===== config.mk =====
export PLATFORM = asap7
export DESIGN_NAME = dmem_responder
export DESIGN_NICKNAME = d
export VERILOG_FILES = /design/src/rtl/dmem_responder_pkg.sv /design/src/rtl/dmem_array.sv /design/src/rtl/dmem_responder.sv
export SDC_FILE = /design/constraint.sdc
export NUM_CORES = 2
export LEC_CHECK = 0
export BUFFER_PORTS_ARGS = -buffer_cell BUFx4_ASAP7_75t_R
export CELL_PAD_IN_SITES_DETAIL_PLACEMENT = 1
export CELL_PAD_IN_SITES_GLOBAL_PLACEMENT = 2
export CORE_UTILIZATION = 35
export CORNER = WC
export CTS_CLUSTER_DIAMETER = 40
export DETAILED_ROUTE_END_ITERATION = 8
export PLACE_DENSITY_LB_ADDON = 0.1
export REMOVE_ABC_BUFFERS = 1
export SLEW_MARGIN = 30
export SYNTH_ARGS = -nofsm -noshare
export SYNTH_HDL_FRONTEND = slang
export SYNTH_SLANG_ARGS = --single-unit

===== constraint.sdc =====
# times in ps, capacitances in fF
create_clock -name clk -period 1270 [get_ports clk]
set_input_delay 254 -clock clk [delete_from_list [all_inputs] [get_ports clk]]
set_output_delay 254 -clock clk [all_outputs]
set_load 3 [all_outputs]

===== src/rtl/dmem_responder_pkg.sv =====
// Shared definitions for the MEM-stage data responder: FSM encodings and default widths.
package dmem_responder_pkg;

  localparam int DMEM_DATA_W = 32;
  localparam int CNT_W       = 4;

  typedef enum logic [1:0] {
    DMR_IDLE = 2'd0,
    DMR_WAIT = 2'd1,
    DMR_RESP = 2'd2
  } dmrState_t;

endpackage


===== src/rtl/dmem_array.sv =====
// DEPTH x DATA_W word store: synchronous write, registered read, async clear.
// Read data is zero except in the cycle after a read strobe; there is no backpressure.
module dmem_array #(
  parameter int DATA_W = 32,
  parameter int DEPTH  = 32,
  parameter int IDX_W  = (DEPTH > 1) ? $clog2(DEPTH) : 1
) (
  input  logic              clk,
  input  logic              rst_n,
  input  logic              wrEn,
  input  logic              rdEn,
  input  logic [IDX_W-1:0]  idx,
  input  logic [DATA_W-1:0] wdata,
  output logic [DATA_W-1:0] rdata
);

  logic [DATA_W-1:0] mem [DEPTH];

  always_ff @(posedge clk or negedge rst_n) begin
    if (!rst_n) begin
      for (int i = 0; i < DEPTH; i++) begin
        mem[i] <= '0;
      end
    end else if (wrEn) begin
      mem[idx] <= wdata;
    end
  end

  always_ff @(posedge clk or negedge rst_n) begin
    if (!rst_n) begin
      rdata <= '0;
    end else if (rdEn) begin
      rdata <= mem[idx];
    end else begin
      rdata <= '0;
    end
  end

endmodule


===== src/rtl/dmem_responder.sv =====
// MEM-stage data responder: one access at a time, WAIT_CYC wait states then a 1-cycle response.
// req_ready only in IDLE; stall_o holds the pipeline from request until the response cycle.
module dmem_responder
  import dmem_responder_pkg::*;
#(
  parameter int DATA_W   = DMEM_DATA_W,
  parameter int ADDR_W   = 5,
  parameter int DEPTH    = 32,
  parameter int WAIT_CYC = 2
) (
  input  logic              clk,
  input  logic              rst_n,
  input  logic              req_valid,
  input  logic              req_we,
  input  logic [ADDR_W-1:0] req_addr,
  input  logic [DATA_W-1:0] req_wdata,
  output logic              req_ready,
  output logic              rsp_valid,
  output logic [DATA_W-1:0] rsp_rdata,
  output logic              rsp_err,
  output logic              stall_o
);

  localparam int               IDX_W    = (DEPTH > 1) ? $clog2(DEPTH) : 1;
  localparam logic [ADDR_W:0]  DEPTH_V  = (ADDR_W + 1)'(DEPTH);
  localparam logic [CNT_W-1:0] CNT_INIT = (WAIT_CYC > 0) ? CNT_W'(WAIT_CYC - 1) : '0;

  dmrState_t         state, nextState;
  logic [CNT_W-1:0]  waitCnt;
  logic              reqWeQ;
  logic [ADDR_W-1:0] reqAddrQ;
  logic [DATA_W-1:0] reqWdataQ;

  logic              idle, accept, curWe, curErr, enterResp, memWr, memRd;
  logic [ADDR_W-1:0] curAddr;
  logic [DATA_W-1:0] curWdata;

  assign idle   = (state == DMR_IDLE);
  assign accept = idle & req_valid;

  // With zero wait states the array is hit on the accept edge itself, so use the live request.
  assign curWe    = idle ? req_we    : reqWeQ;
  assign curAddr  = idle ? req_addr  : reqAddrQ;
  assign curWdata = idle ? req_wdata : reqWdataQ;
  assign curErr   = ({1'b0, curAddr} >= DEPTH_V);

  assign enterResp = (nextState == DMR_RESP);
  assign memWr     = enterResp & curWe & ~curErr;
  assign memRd     = enterResp & ~curWe & ~curErr;

  always_ff @(posedge clk or negedge rst_n) begin
    if (!rst_n) begin
      state <= DMR_IDLE;
    end else begin
      state <= nextState;
    end
  end

  always_comb begin
    nextState = DMR_IDLE;
    unique case (state)
      DMR_IDLE: begin
        if (req_valid) nextState = (WAIT_CYC == 0) ? DMR_RESP : DMR_WAIT;
        else           nextState = DMR_IDLE;
      end
      DMR_WAIT: nextState = (waitCnt == '0) ? DMR_RESP : DMR_WAIT;
      DMR_RESP: nextState = DMR_IDLE;
      default:  nextState = DMR_IDLE;
    endcase
  end

  always_comb begin
    req_ready = 1'b0;
    stall_o   = 1'b0;
    rsp_valid = 1'b0;
    rsp_err   = 1'b0;
    unique case (state)
      DMR_IDLE: begin
        req_ready = 1'b1;
        stall_o   = req_valid;
      end
      DMR_WAIT: stall_o = 1'b1;
      DMR_RESP: begin
        rsp_valid = 1'b1;
        rsp_err   = curErr;
      end
      default: ;
    endcase
  end

  always_ff @(posedge clk or negedge rst_n) begin
    if (!rst_n) begin
      waitCnt   <= '0;
      reqWeQ    <= 1'b0;
      reqAddrQ  <= '0;
      reqWdataQ <= '0;
    end else begin
      if (accept) begin
        waitCnt   <= CNT_INIT;
        reqWeQ    <= req_we;
        reqAddrQ  <= req_addr;
        reqWdataQ <= req_wdata;
      end else if (state == DMR_WAIT && waitCnt != '0) begin
        waitCnt <= waitCnt - 1'b1;
      end
    end
  end

  dmem_array #(
    .DATA_W (DATA_W),
    .DEPTH  (DEPTH),
    .IDX_W  (IDX_W)
  ) u_array (
    .clk   (clk),
    .rst_n (rst_n),
    .wrEn  (memWr),
    .rdEn  (memRd),
    .idx   (curAddr[IDX_W-1:0]),
    .wdata (curWdata),
    .rdata (rsp_rdata)
  );

endmodule


== Word-level counts from Yosys, hierarchy flattened ==
Cells that the tools add are included.
Word-level totals
  register bits: 1100
  latch bits: 0
  bits in writable memories: 0
  ROM bits: 0
  output and inout bits: 36
  word-level logic and storage cells: 73
  memories kept: 0
Operators by class
  $add $sub $neg: 1
  multiply operators: 0
  div/mod/pow operators: 0
  $lt $le $gt $ge: 2
  equal/unequal tests: 3
  shift-type cells: 0
  multiplexer cells: 18
  bitwise gates (word level): 5
  reductions and logical operators: 6
Operators by type and width (count)
  bitwise mux 1024 bit: 1
  binary-select mux 32 bit (select 5 bit): 1
  demux 32 bit (select 5 bit): 1
  two-way mux 32 bit: 5
  two-way mux 4 bit: 2
  greater-or-equal comparator 6 bit, second input constant: 1
  < comparator 6 x 1 -> 1 bit, second input constant: 1
  NOT 5 -> 6 bit: 1
  two-way mux 5 bit: 1
  == test 2 bit, second input constant: 2
  zero test 4 bit: 1
  two-way mux 1 bit: 4
  one-hot mux 2 bit (2 select lines): 1
  nonzero test 4 bit: 1
  subtractor 4 x 1 -> 4 bit, second input constant: 1
  bitwise AND 1 bit: 3
  == test 2 x 1 -> 1 bit, second input constant: 1
  logical AND 1 bit: 2
  zero test 2 bit: 1
  two-way mux 2 bit: 1
  one-hot mux 1 bit (2 select lines): 1
  nonzero test 2 bit: 1
  NOT 1 bit: 1

== Longest topological paths before layout ==
  word-level depth: 8
  gate-level depth with buffers: 10
  depth with buffers taken out: 8

== Hierarchy ==
A second synthesis with hierarchy kept.
Unflattened totals
  cell total of the unflattened synthesis: 5387
  area, all modules: 805.253 sq um
By module, submodules not included
  dmem_array: instances 1, cells an instance 5139, area an instance 768.833 sq um
  dmem_responder: instances 1, cells an instance 248, area an instance 36.421 sq um

== Least setup slack after synthesis ==
Ideal clock, no wire load.
  kind: input to output
  start: in req_valid
  end: out stall_o
  data arrival time: 421.0 ps
  data required time: 1016.0 ps
  setup slack: 595.0 ps
  stages on the path: 4
  path through: AND3x1 BUFx2 BUFx2 AO21x1
Between the ends
  longest elaborated chain between the ends: 1
RTL lines
  start: declaration: line dmem_responder.sv:13  | input logic req_valid,
  one-hot mux 1 bit (2 select lines): line dmem_responder.sv:77  | unique case (state)
  end: declaration: line dmem_responder.sv:21  | output logic stall_o
No other way between the ends.

== Worst setup path after layout ==
  start: reg state[0]
  end: reg u_array.rdata[28]
Between the ends
  longest elaborated chain between the ends: 7
RTL lines
  start: declaration: line dmem_responder.sv:28  | dmrState_t state, nextState;
  start signal: assignment: line dmem_responder.sv:55  | state <= nextState;
  zero test 2 bit: line dmem_responder.sv:38, dmem_responder.sv:61
  two-way mux 5 bit: line dmem_responder.sv:43  | assign curAddr = idle ? req_addr : reqAddrQ;
  NOT 5 -> 6 bit (not written as such): line dmem_array.sv:33  | rdata <= mem[idx];
  binary-select mux 32 bit (select 5 bit): line dmem_array.sv:33
  two-way mux 32 bit (not written as such) (2 in series): line dmem_array.sv:33
  two-way mux 32 bit (*): line dmem_array.sv:32  | end else if (rdEn) begin
  end signal: assignment: line dmem_array.sv:33
  end: declaration: line dmem_array.sv:14  | output logic [DATA_W-1:0] rdata
Every way passes the cells marked *; elsewhere a longest branch is shown, timed or not. The select of a mux whose other input is x is not followed.
A chain may end at the register's enable or synchronous reset.

==> impl_metrics.ini <==
[clock_tree]
cts_tree = done
cts_htree_levels = 3
cts_root_buffer = BUFx16f
hold_buffers = 0
numCtsBuffers = 70
clk_pin_slew_worst_paths_ps = 20
post-cts-setup-buffers = 0
cts_resized = 0
clockBufferDepth = 3
clk_latency_ps = 137
cts.sinks = 1100

[placed_design]
dp_hpwl_um = 12730
numPlacedInstances = 6065
io_buffer_count = 75
gp_congestion = 0.5487
dpl_worst_slack_ps = 368.7

[grt]
grt_busiest_layer = M2
gr-total-overflow = 0
first_global_vias = 45850
grt_max_degree = 78
grt_pass1_wl_um = 31390
grt_use_total = 0.1064
gr-usage-m3 = 0.2139
m4_usage = 0.01516
gr-usage-m2 = 0.2812

[sta]
slew_violations = 0
relSlewSlack = 0.2605
tightest_slew_ps = 236.6
worst_slack_ps = 375.4
fin_crit_sh = 0.7044
final-setup-viol-count = 0
rsz0062_at_grt = no
fmax_mhz = 1118
hold_viol_final = 0
fin_skew_ps = 15.60
layout_min_cycle_time_ps = 894.6
tns_ps = 0

[detailed_routing]
routed_wirelength_um = 22040
antenna_left = 0
via_per_inst = 8.415
drc = 0
dr.first_iter.drc_count = 946
drtPass1Iterations = 4
vias = 52500
avgRoutedWirePerCell_um = 3.533

[synth]
synth-async-reset-ratio = 1.000
netlist_top_cells_count = 1,100 x DFFASRHQNx1, 1,027 x NAND2x1, 1,026 x OA21x2, 512 x OA22x2, 359 x BUFx2
synth_cell_types = 28
synth_top_area_cell = DFFASRHQNx1
synthesis.instances = 4755
ys.warnings.count = 1
ys_seq_elements = 1100
yosysMostFrequentCell = DFFASRHQNx1
synth.top_cell.area_share = 0.5338
yosys-top-cells-area = DFFASRHQNx1 53%, OA21x2 13%, NAND2x1 12%, OA22x2 9.6%, AO21x1 3.7%
synthFlopType = DFFASRHQNx1
avgSynthCellArea_sq_um = 0.1643
ys_seq_area_frac = 0.5338
syn_area_sq_um = 781.2

[worst_setup_path]
path_max_fanout = 53
r2r-end = u_array.rdata[28]$_DFF_PN0_
r2r-start = state[0]$_DFF_PN0_
reg2reg_depth = 12
crit_path_end_kind = flip-flop
r2r_setup_slack_ps = 375
required_ps = 1360
arrival_ps = 985
crit_type = flip-flop to flip-flop
startpoint_type = flip-flop

[power]
peakVddDrop_v = 0.001816
power_density_mw_per_mm2 = 4847
leakagePower_nw = 9297

[cells_and_area]
fin_nets = 5792
fillCellCount = 12160
drive_gt1_frac = 0.3441
final-instance-count-excl-fill = 6239
synthToLayoutAreaGrowth_pct = 12.71
antenna_cells = 0

[floorplan]
fp.dieH_um = 49.24
pin_count = 77
die_area_sq_mm = 0.002425
die_w_um = 49.24
rows = 174
core_sq_mm = 0.002217
initial_core_util = 0.3523

[run_status]
status = finished, final reports clean

[min_path]
hp-class = flip-flop to flip-flop
worstHoldStart = waitCnt[3]$_DFFE_PN0P_
min_delay_path_depth = 1
min_to = waitCnt[3]$_DFFE_PN0P_

[flow_run]
max_cap_violations = 0
==> kinds of logic after synthesis <==
| group | synth area share |
|---|---|
| AO/OA/AOI/OAI | 0.2724 |
| XOR/XNOR | 0.0002053 |
| buffers and inverters | 0.05131 |
| flip-flops | 0.5338 |
| other | 0.0001120 |
| AND/OR/NAND/NOR | 0.1422 |
==> placed cells by master, fill, tap and decap left out, types with 20 or more instances in the layout <==
master,netlist,layout
BUFx8,0,20
BUFx2,359,58
BUFx3,40,35
BUFx16f,0,32
BUFx24,0,63
NAND2x2,25,25
BUFx6f,33,45
OA21x2,1026,1026
AO21x1,331,331
BUFx10,0,21
NOR2x1,74,74
BUFx5,0,33
BUFx4,0,75
TIEHIx1,1,1100
OA22x2,512,512
INVx1,40,40
AOI21x1,35,35
NAND2x1,1027,1027
AND4x1,66,66
DFFASRHQNx1,1100,1100
==> final cells by class <==
cell class              count  area [sq um]  area share
inverters                  42         1.895    0.002153
well taps                 436         12.71     0.01444
multi-input cells        3147         324.0      0.3680
repair buffers            289         38.04     0.04320
flip-flops and latches   1100         417.0      0.4736
tie cells                1101         48.16     0.05470
clock inverters            15         1.750    0.001987
clock buffers             109         36.89     0.04190
==> worst max-delay path, stage by stage (launching register included) <==
cell         delay [ps]
DFFASRHQNx1         129
NAND2x2              82
INVx4                64
OR3x1                57
OA21x2               64
BUFx5                98
BUFx3                81
BUFx12f              43
BUFx12               49
OA22x2               43
AO21x1               33
AND4x1               36
AOI21x1              21
==> state kept, by name, indices dropped and copies added, names as in the netlist <==
signal	flops
waitCnt	4
u_array.mem	1024
reqWdataQ	32
reqAddrQ	5
reqWeQ	1
state	2
u_array.rdata	32
==> where the power goes <==
part | total, W | internal, W | switching, W
clock network | 0.000819 | 0.000512 | 0.000306
registers | 0.00156 | 0.00133 | 0.000233
logic | 0.00189 | 0.00101 | 0.000869
total | 0.00427 | 0.00285 | 0.00141
==> per-stage QoR <==
| step | hold slack (ps) | util | instance area (sq um) | total power [W] |
|---|---|---|---|---|
| finish | 89.73 | 0.3971 | 880.5 | 0.004268 |
| global route | 95.17 | 0.3971 | 880.5 | 0.004417 |
| CTS | 90.78 | 0.3915 | 868.0 | 0.004251 |
| detailed placement | 90.85 | 0.3740 | 829.3 | 0.003426 |
| global placement | 88.68 | 0.3724 | 825.7 | 0.003408 |
| floorplan | 84.44 | - | 791.0 | 0.003233 |
==> routing by layer <==
metal / vias to the layer above / routed length (um) / part of all wire
M3: 2137 / 10670 / 0.48
M4: 174 / 1206 / 0.055
M6: 0 / 0 / 0
M5: 0 / 263 / 0.012
M1: 17280 / - / -
M7: - / 0 / 0
M2: 32910 / 9900 / 0.45
==> worst max-delay path by stage <==
| stage | endpoint | slack, ps | startpoint | cells past startpoint |
|---|---|---|---|---|
| 2_1_floorplan | u_array.mem[191]$_DFFE_PN0P_ | -868 | state[0]$_DFF_PN0_ | 7 |
| 3_3_place_gp | u_array.mem[1023]$_DFFE_PN0P_ | 373 | req_addr[1] | 7 |
| 3_5_place_dp | u_array.mem[1023]$_DFFE_PN0P_ | 369 | req_addr[1] | 7 |
| 4_1_cts | u_array.rdata[28]$_DFF_PN0_ | 372 | state[1]$_DFF_PN0_ | 10 |
| 5_1_grt | u_array.rdata[28]$_DFF_PN0_ | 350 | state[1]$_DFF_PN0_ | 12 |
| 6_report | u_array.rdata[28]$_DFF_PN0_ | 375 | state[0]$_DFF_PN0_ | 12 |
Note: power is estimated with default switching activity, not from simulation.
